**config.mk**
```make
export PLATFORM = ihp-sg13g2
export DESIGN_NAME = demux3to8_p
export DESIGN_NICKNAME = d
export VERILOG_FILES = /design/src/rtl/demux3to8_p_pkg.sv /design/src/rtl/demux3to8_p_hold_tmr.sv /design/src/rtl/demux3to8_p.sv
export SDC_FILE = /design/constraint.sdc
export NUM_CORES = 1
export LEC_CHECK = 0
export BUFFER_PORTS_ARGS = -buffer_cell sg13g2_buf_2
export CORE_AREA = 20 20 83 86
export CTS_CLUSTER_SIZE = 8
export DETAILED_ROUTE_END_ITERATION = 6
export DIE_AREA = 0 0 103 106
export MAX_ROUTING_LAYER = Metal4
export PLACE_DENSITY = 0.62
export SLEW_MARGIN = 20
export SYNTH_ARGS = -nofsm -noshare
export SYNTH_HDL_FRONTEND = slang
export SYNTH_HIERARCHICAL = 1
export SYNTH_SLANG_ARGS = --single-unit
```
**constraint.sdc**
```tcl
create_clock -name clk -period 1.2 [get_ports clk]
set_clock_uncertainty 0.1 [all_clocks]
set_input_delay 0.12 -clock clk [delete_from_list [all_inputs] [get_ports clk]]
set_output_delay 0.12 -clock clk [all_outputs]
set_load 0.01 [all_outputs]
```
**src/rtl/demux3to8_p_pkg.sv**
```systemverilog
// Shared types and constants for the 3-to-8 line reconstruction demux.
// FSM states, idle output pattern, and encoder flag-pair encodings {Yex, Ys}.
package demux3to8_p_pkg;

    typedef enum logic [1:0] {
        IDLE = 2'd0,
        HOLD = 2'd1,
        GAP  = 2'd2
    } state_t;

    localparam logic [7:0] DOUT_IDLE = 8'hFF;

    typedef enum logic [1:0] {
        ILLEGAL  = 2'b00,
        VALID    = 2'b01,
        EMPTY    = 2'b10,
        DISABLED = 2'b11
    } flags_t;

    // Code 0 drives dout[7] low, code 7 drives dout[0] low.
    function automatic logic [7:0] line_low(input logic [2:0] code);
        logic [7:0] pat;
        pat = DOUT_IDLE;
        pat[3'd7 - code] = 1'b0;
        return pat;
    endfunction

endpackage

```
**src/rtl/demux3to8_p_hold_tmr.sv**
```systemverilog
// Load/decrement hold timer; flags the final hold cycle and saturates at zero.
module hold_tmr #(
    parameter int CNT_W    = 3,
    parameter int LOAD_VAL = 4
) (
    input  logic clk,
    input  logic rst,
    input  logic clr,
    input  logic load,
    input  logic dec,
    output logic last
);

    logic [CNT_W-1:0] cnt_r;

    // Counter register: clear beats load beats decrement; never wraps below zero.
    always_ff @(posedge clk) begin
        if (rst) begin
            cnt_r <= {CNT_W{1'b0}};
        end else if (clr) begin
            cnt_r <= {CNT_W{1'b0}};
        end else if (load) begin
            cnt_r <= CNT_W'(LOAD_VAL);
        end else if (dec && (cnt_r != {CNT_W{1'b0}})) begin
            cnt_r <= cnt_r - CNT_W'(1);
        end else begin
            cnt_r <= cnt_r;
        end
    end

    assign last = (cnt_r == CNT_W'(1));

endmodule

```
**src/rtl/demux3to8_p.sv**
```systemverilog
// Rebuilds one-hot-low lines from an 8-to-3 priority encoder's code and flags.
// Optional macro DEMUX_RETRIG_EN allows a new valid code to retrigger during HOLD.
module demux3to8_p
    import demux3to8_p_pkg::*;
#(
    parameter int HOLD_CYC = 4
) (
    input  logic       clk,
    input  logic       rst,
    input  logic       sel,
    input  logic [2:0] din,
    input  logic       Ys,
    input  logic       Yex,
    input  logic       in_vld,
    output logic       in_rdy,
    output logic [7:0] dout,
    output logic       busy,
    output logic       err
);

    localparam int CNT_W = $clog2(HOLD_CYC + 1);

    state_t     state_r;
    logic [7:0] dout_r;
    logic       busy_r;
    logic       err_r;

    flags_t     flags_s;
    logic       in_rdy_s;
    logic       xfer_s;
    logic       tmr_load_s;
    logic       tmr_dec_s;
    logic       tmr_last_s;

    assign flags_s = flags_t'({Yex, Ys});

    // Ready qualification; with retrigger the block also listens while holding.
    always_comb begin
        in_rdy_s = 1'b0;
        if (rst || sel) begin
            in_rdy_s = 1'b0;
        end else begin
`ifdef DEMUX_RETRIG_EN
            in_rdy_s = (state_r == IDLE) || (state_r == HOLD);
`else
            in_rdy_s = (state_r == IDLE);
`endif
        end
    end

    // Timer controls derived from the current transfer and state.
    always_comb begin
        xfer_s     = in_vld && in_rdy_s;
        tmr_load_s = 1'b0;
        tmr_dec_s  = 1'b0;
        if (xfer_s && (flags_s == VALID)) begin
            tmr_load_s = 1'b1;
        end else begin
            tmr_dec_s = (state_r == HOLD);
        end
    end

    hold_tmr #(
        .CNT_W    (CNT_W),
        .LOAD_VAL (HOLD_CYC)
    ) u_hold_tmr (
        .clk  (clk),
        .rst  (rst),
        .clr  (sel),
        .load (tmr_load_s),
        .dec  (tmr_dec_s),
        .last (tmr_last_s)
    );

    // Main FSM with registered line, busy and sticky error outputs.
    always_ff @(posedge clk) begin
        if (rst) begin
            state_r <= IDLE;
            dout_r  <= DOUT_IDLE;
            busy_r  <= 1'b0;
            err_r   <= 1'b0;
        end else if (sel) begin
            state_r <= IDLE;
            dout_r  <= DOUT_IDLE;
            busy_r  <= 1'b0;
            err_r   <= err_r;
        end else begin
            case (state_r)
                IDLE: begin
                    if (xfer_s && (flags_s == VALID)) begin
                        state_r <= HOLD;
                        dout_r  <= line_low(din);
                        busy_r  <= 1'b1;
                        err_r   <= err_r;
                    end else if (xfer_s && (flags_s == ILLEGAL)) begin
                        state_r <= IDLE;
                        dout_r  <= DOUT_IDLE;
                        busy_r  <= 1'b0;
                        err_r   <= 1'b1;
                    end else begin
                        state_r <= IDLE;
                        dout_r  <= DOUT_IDLE;
                        busy_r  <= 1'b0;
                        err_r   <= err_r;
                    end
                end
                HOLD: begin
                    // A transfer here only happens in the retrigger build.
                    err_r <= (xfer_s && (flags_s == ILLEGAL)) ? 1'b1 : err_r;
                    if (tmr_load_s) begin
                        state_r <= HOLD;
                        dout_r  <= line_low(din);
                        busy_r  <= 1'b1;
                    end else if (tmr_last_s) begin
                        state_r <= GAP;
                        dout_r  <= DOUT_IDLE;
                        busy_r  <= 1'b1;
                    end else begin
                        state_r <= HOLD;
                        dout_r  <= dout_r;
                        busy_r  <= 1'b1;
                    end
                end
                GAP: begin
                    state_r <= IDLE;
                    dout_r  <= DOUT_IDLE;
                    busy_r  <= 1'b0;
                    err_r   <= err_r;
                end
                default: begin
                    state_r <= IDLE;
                    dout_r  <= DOUT_IDLE;
                    busy_r  <= 1'b0;
                    err_r   <= err_r;
                end
            endcase
        end
    end

    assign in_rdy = in_rdy_s;
    assign dout   = dout_r;
    assign busy   = busy_r;
    assign err    = err_r;

endmodule

```
==> results of run 1 <==
metal layers:
layer,vias to the layer above,share of wire,track usage
Metal5,-,0,-
Metal4,0,0.012,0
Metal3,4,0.48,0.0606
Metal2,245,0.51,0.0814
Metal1,340,-,-
logic make-up (layout without fill, tap and decap cells):
family,count (synthesis),count (layout)
and+or+nand+nor,30,30
DFF,15,15
buffers and inverters,15,43
AOI/OAI and AO/OA,14,14
other,2,15
muxes,1,1
sequential cells by signal (all words and copies together) (netlist names):
signal / flops
busy: 1
u_hold_tmr/cnt_r: 3
dout: 8
err: 1
state_r: 2
cell usage in the layout (no fill, tap or decap), types with 2 or more instances in the layout:
cell type | synthesis | routed
nor3_2 | 2 | 2
and3_1 | 2 | 2
inv_1 | 14 | 15
dlygate4sd3_1 | 0 | 2
nor4_1 | 4 | 4
tiehi | 2 | 15
or2_1 | 2 | 2
a21oi_1 | 5 | 5
nor2_1 | 5 | 5
nand2b_1 | 2 | 2
buf_1 | 0 | 2
a22oi_1 | 8 | 8
nor3_1 | 3 | 3
dfrbpq_1 | 15 | 15
buf_2 | 0 | 24
nand3_1 | 2 | 2
and2_1 | 3 | 3
worst max path at each step:
| stage | end | from | slack (ns) |
|---|---|---|---|
| 6_report | u_hold_tmr/cnt_r[2] | state_r[0] | 0.14 |
| 3_5_place_dp | u_hold_tmr/cnt_r[2] | state_r[1] | 0.16 |
| 3_3_place_gp | u_hold_tmr/cnt_r[2] | state_r[0] | 0.16 |
| 2_1_floorplan | u_hold_tmr/cnt_r[2] | state_r[1] | 0.23 |
| 5_1_grt | u_hold_tmr/cnt_r[2] | state_r[0] | 0.05 |
| 4_1_cts | u_hold_tmr/cnt_r[2] | state_r[0] | 0.14 |
layout make-up:
class                   instances  area (µm²)
clock buffers                   5        45.4
clock inverters                 1        5.44
fillers                       242        2110
inverters                      14        76.2
multi-input cells              45         470
flip-flops and latches         15         735
tie cells                      15         109
repair buffers                 23         220
critical path: cells and delay by family (launching register included):
kind | cells | cell delay, ns
and+or+nand+nor | 3 | 0.47
DFF | 1 | 0.21
AOI/OAI and AO/OA | 2 | 0.16
stage by stage:
stage	instances	total power [mW]	worst slack, ns	area [µm²]
4_1_cts	118	0.895	0.141	1660
3_5_place_dp	110	0.695	0.162	1580
5_1_grt	118	0.926	0.0505	1660
2_1_floorplan	90	0.674	0.232	1400
6_report	118	0.884	0.138	1660
3_3_place_gp	110	0.695	0.157	1580
power breakdown:
group,internal [mW],switching [mW]
Clock,0.0846,0.107
Combinational,0.0210,0.0295
Sequential,0.640,0.00121
Total,0.746,0.138
timing repair:
item | in CTS | in global routing
endpoints found under the hold margin | 3 | 0
setup buffers | 0 | 0
hold buffers | 2 | 0
==> flow_metrics.env, run 1 <==
export IMPL_synth_cells=77
export IMPL_min_delay_path_class="input pin to flip-flop"
export IMPL_final_nets=128
export IMPL_crit_required_ns=1.16
export IMPL_wl_per_cell_um=20.2
export IMPL_core_area_um2=3770
export IMPL_synthToLayoutAreaGrowth_pct=26.7
export IMPL_die_w_um=103
export IMPL_viasPerCell=4.99
export IMPL_die_y_um=106
export IMPL_rows=16
export IMPL_grt_pass1_wl_um=3850
export IMPL_grt_ovfl_total=0
export IMPL_synth_area_per_cell_um2=17.0
export IMPL_slew_headroom=0.875
export IMPL_status="finished, final reports clean"
export IMPL_ys_top_cells_by_count="dfrbpq_1, inv_1, a22oi_1"
export IMPL_finalSetupViolCount=0
export IMPL_metal2Wirelength_um=1210
export IMPL_synth_area_top_cells="dfrbpq_1, a22oi_1, inv_1"
export IMPL_holdWs_ns=0.0365
export IMPL_r2r_start="state_r[0]"
export IMPL_synth_warnings=4
export IMPL_synth_most_common_cell="dfrbpq_1"
export IMPL_drtAntennaViolNets=0
export IMPL_syn_area_um2=1310
export IMPL_cpPeakStageDelay_ns=0.21
export IMPL_antenna_found_initial=0
export IMPL_tightest_slew_ns=0.314
export IMPL_cp_max_fo=4
export IMPL_drv_fanout=0
export IMPL_cts_resized=0
export IMPL_vias=589
export IMPL_first_pass_iters=4
export IMPL_end_kind="flip-flop"
export IMPL_arrival_ns=1.02
export IMPL_clk_latency_ns=0.18
export IMPL_start_kind="flip-flop"
export IMPL_fin_util=0.440
export IMPL_min_to="err"
export IMPL_diodes=0
export IMPL_setup_worst_path_class="flip-flop to flip-flop"
export IMPL_ys_seq_area_frac=0.561
export IMPL_gp_congestion=0.625
export IMPL_ys_flop_type="dfrbpq_1"
export IMPL_max_freq_mhz=942
export IMPL_synth_xor_area_frac=0
export IMPL_h_tree_depth=2
export IMPL_dr_wl_metal4_um=28
export IMPL_max_cap_violations=0
export IMPL_power_density_nw_per_um2=533
export IMPL_grt_total_usage=0.0489
export IMPL_finalCritPeriodShare=0.885
export IMPL_finalSetupTns_ns=0
export IMPL_hpwl_um=1900
export IMPL_taps=0
export IMPL_min_period_ns=1.06
export IMPL_synth_simple_gate_area_frac=0.237
export IMPL_synth_comb_area_leader="simple AND/OR/NAND/NOR gates"
export IMPL_synth_mux_area_frac=0.0139
export IMPL_io_pins=20
export IMPL_p_leak_nw=137
export IMPL_die_area_um2=10900
export IMPL_drt_iter0_drc=33
export IMPL_synthDistinctLibCells=22
export IMPL_drc=0
export IMPL_grt_max_degree=9
export IMPL_cts_made_buffers=5
export IMPL_clock_sinks=15
export IMPL_wl_um=2380
export IMPL_holdPathStages=3
export IMPL_initial_core_util=0.347
export IMPL_netlist_area_leader_share=0.561
export IMPL_drive_gt1_frac=0.237
export IMPL_clockBufferDepth=2
export IMPL_r2r_end="u_hold_tmr/cnt_r[2]"
export IMPL_hold_viol=0
export IMPL_metal3WireLength_um=1140
export IMPL_crit_chain="nor3_2 -> nand3_1 -> nor2_1 -> o21ai_1 -> a21oi_1"
export IMPL_critPathSlowestCell="dfrbpq_1"
export IMPL_synth_compound_area_share=0.108
export IMPL_hp_start="in_vld"
export IMPL_clockRootBuffer="buf_2"
export IMPL_rsz0062_at_grt="false"
export IMPL_cts_clk_slew_worst_paths_ns=0.05
export IMPL_synth_top_cell_by_area="dfrbpq_1"
export IMPL_yosys_register_bits=15
export IMPL_grt_pass1_vias=635
export IMPL_cts_tree="done"
export IMPL_ir_drop_mv=5.16
export IMPL_drv_slew=0
export IMPL_reg2regPathDepth=5
export IMPL_portBuffers=19
export IMPL_r2r_setup_slack_ns=0.14
Power figures use the tool's default switching activity.
==> run 2: changes to the inputs <==
--- a/config.mk
+++ b/config.mk
@@ -5,13 +5,15 @@
 export SDC_FILE = /design/constraint.sdc
 export NUM_CORES = 1
 export LEC_CHECK = 0
+export ABC_AREA = 1
 export BUFFER_PORTS_ARGS = -buffer_cell sg13g2_buf_2
 export CORE_AREA = 20 20 83 86
 export CTS_CLUSTER_SIZE = 8
 export DETAILED_ROUTE_END_ITERATION = 6
 export DIE_AREA = 0 0 103 106
 export MAX_ROUTING_LAYER = Metal4
-export PLACE_DENSITY = 0.62
+export PLACE_DENSITY = 0.65
+export SETUP_SLACK_MARGIN = 0.4
 export SLEW_MARGIN = 20
 export SYNTH_ARGS = -nofsm -noshare
 export SYNTH_HDL_FRONTEND = slang
==> flow_metrics.env, run 2 <==
export IMPL_first_pass_iters=4
export IMPL_netlist_area_leader_share=0.513
export IMPL_ys_flop_type="dfrbpq_1"
export IMPL_synth_area_top_cells="dfrbpq_1, nand3_1, nand2_1"
export IMPL_initial_core_util=0.379
export IMPL_grt_total_usage=0.0567
export IMPL_ys_seq_area_frac=0.513
export IMPL_crit_top_cell="nand3_1"
export IMPL_final_cell_mix="nand3_1, buf_2, buf_1, tiehi, nand2_1"
export IMPL_layout_commonest_cell="nand3_1"
export IMPL_cts_tree="done"
export IMPL_synth_warnings=4
export IMPL_grt_max_degree=9
export IMPL_viasPerCell=4.89
export IMPL_clk_latency_ns=0.18
export IMPL_gp_congestion=0.574
export IMPL_die_area_um2=10900
export IMPL_setup_worst_path_class="flip-flop to flip-flop"
export IMPL_fin_util=0.528
export IMPL_synth_most_common_cell="nand3_1"
export IMPL_nFillCells=243
export IMPL_syn_area_um2=1430
export IMPL_drt_iter0_drc=49
export IMPL_io_pins=20
export IMPL_grt_pass1_wl_um=4670
export IMPL_synthToLayoutAreaGrowth_pct=39.2
export IMPL_hold_viol=0
export IMPL_finalSetupTns_ns=0
export IMPL_taps=0
export IMPL_start_kind="flip-flop"
export IMPL_wl_um=2950
export IMPL_finalSetupViolCount=0
export IMPL_p_leak_nw=115
export IMPL_rows=16
export IMPL_synth_area_per_cell_um2=14.9
export IMPL_grt_pass1_vias=791
export IMPL_cp_max_fo=8
export IMPL_dr_wl_metal4_um=88
export IMPL_min_period_ns=1.01
export IMPL_vias=772
export IMPL_cts_clk_slew_worst_paths_ns=0.05
export IMPL_cts_made_buffers=5
export IMPL_end_kind="flip-flop"
export IMPL_tightest_slew_ns=0.166
export IMPL_max_cap_violations=0
export IMPL_ys_top_cells_by_count="nand3_1, nand2_1, dfrbpq_1"
export IMPL_synth_top_cell_by_area="dfrbpq_1"
export IMPL_antenna_found_initial=0
export IMPL_die_w_um=103
export IMPL_yosys_register_bits=15
export IMPL_wl_per_cell_um=18.6
export IMPL_drv_fanout=0
export IMPL_clockBufferDepth=2
export IMPL_critPathBufInv=1
export IMPL_metal2Wirelength_um=1880
export IMPL_drc=0
export IMPL_hpwl_um=2100
export IMPL_die_y_um=106
export IMPL_drtAntennaViolNets=0
export IMPL_rsz0062_at_grt="true"
export IMPL_cpPeakStageDelay_ns=0.20
export IMPL_ir_drop_mv=2.94
export IMPL_crit_chain="nor2_2 -> nand3_1 -> nor2b_2 -> buf_8 -> nand3_1 -> nand2_1 -> nand3_1"
export IMPL_largest_reg_flops=8
export IMPL_synthDistinctLibCells=16
export IMPL_critPathSlowestCell="dfrbpq_2"
export IMPL_clockRootBuffer="buf_2"
export IMPL_final_nets=168
export IMPL_total_power_uw=910
export IMPL_power_density_nw_per_um2=457
export IMPL_diodes=0
export IMPL_h_tree_depth=2
export IMPL_slew_headroom=0.934
export IMPL_max_freq_mhz=987
export IMPL_portBuffers=19
export IMPL_status="finished, final reports clean"
export IMPL_drive_gt1_frac=0.316
export IMPL_synth_cells=96
export IMPL_finalCritPeriodShare=0.844
export IMPL_cpLargestDelayFamily="simple AND/OR/NAND/NOR gates"
export IMPL_crit_required_ns=1.16
export IMPL_min_delay_path_class="input pin to flip-flop"
export IMPL_core_area_um2=3770
export IMPL_arrival_ns=0.97
export IMPL_metal3WireLength_um=973
export IMPL_drv_slew=0
export IMPL_clock_sinks=15
export IMPL_grt_ovfl_total=0
## run 2: changes by cell type after synthesis, sizes merged, moves of 5 or more
cell | previous run | this run
inv | 14 | 9
nor4 | 5 | 0
a22oi | 8 | 0
nand2 | 1 | 19
nand3 | 2 | 28
nor3 | 5 | 0
## run 2: final timing paths
path               from             endpoint  slack (ns)  depth (start not counted)
min reg2reg         err                  err        0.20                          2
max          state_r[1]              dout[1]        0.19                          7
max reg2reg  state_r[1]              dout[1]        0.19                          7
min                 sel  u_hold_tmr/cnt_r[2]        0.04                          4
## run 2: metal layers
metal / track usage / vias to the layer above / part of all wire
Metal1: - / 435 / -
Metal2: 0.117 / 316 / 0.64
Metal3: 0.0540 / 21 / 0.33
Metal4: 0 / 0 / 0.030
Metal5: - / - / 0
## run 2: repair_timing
item	CTS	global route
endpoints found under the hold margin	1	0
resized for setup	8	9
setup buffers	14	5
pin swaps	4	7
hold buffers	1	0
endpoints found under the setup margin	15	16
## run 2: cell type report
type,count,area [µm²],area share
multi-input cells,68,626,0.314
clock inverters,1,5.44,0.00273
repair buffers,45,408,0.205
tie cells,15,109,0.0546
flip-flops and latches,15,740,0.372
inverters,9,58.1,0.0291
clock buffers,5,45.4,0.0228
## run 2: power by group
part,switching (mW),internal [mW]
combinational,0.0361,0.0291
clock,0.116,0.0849
sequential,0.00152,0.642
total,0.154,0.756
## run 2: per-stage QoR
stage	area [µm²]	cells	hold slack (ns)	worst slack, ns
5_1_grt	1990	158	0.0498	0.109
2_1_floorplan	1540	109	0.0759	0.283
6_report	1990	158	0.0399	0.187
3_5_place_dp	1710	132	0.167	0.112
3_3_place_gp	1710	132	0.160	0.131
4_1_cts	1920	153	0.0325	0.201
## run 2: tightest hold or removal path: stages
cell	delay, ns
buf_2	0.06
inv_1	0.04
nand2_1	0.05
a21oi_2	0.03
## run 2: cell families after synthesis
family,Yosys count,synth area share
AOI/OAI and AO/OA,6,0.0380
buffers and inverters,11,0.0596
DFF,15,0.513
other,2,0.0101
and+or+nand+nor,62,0.379
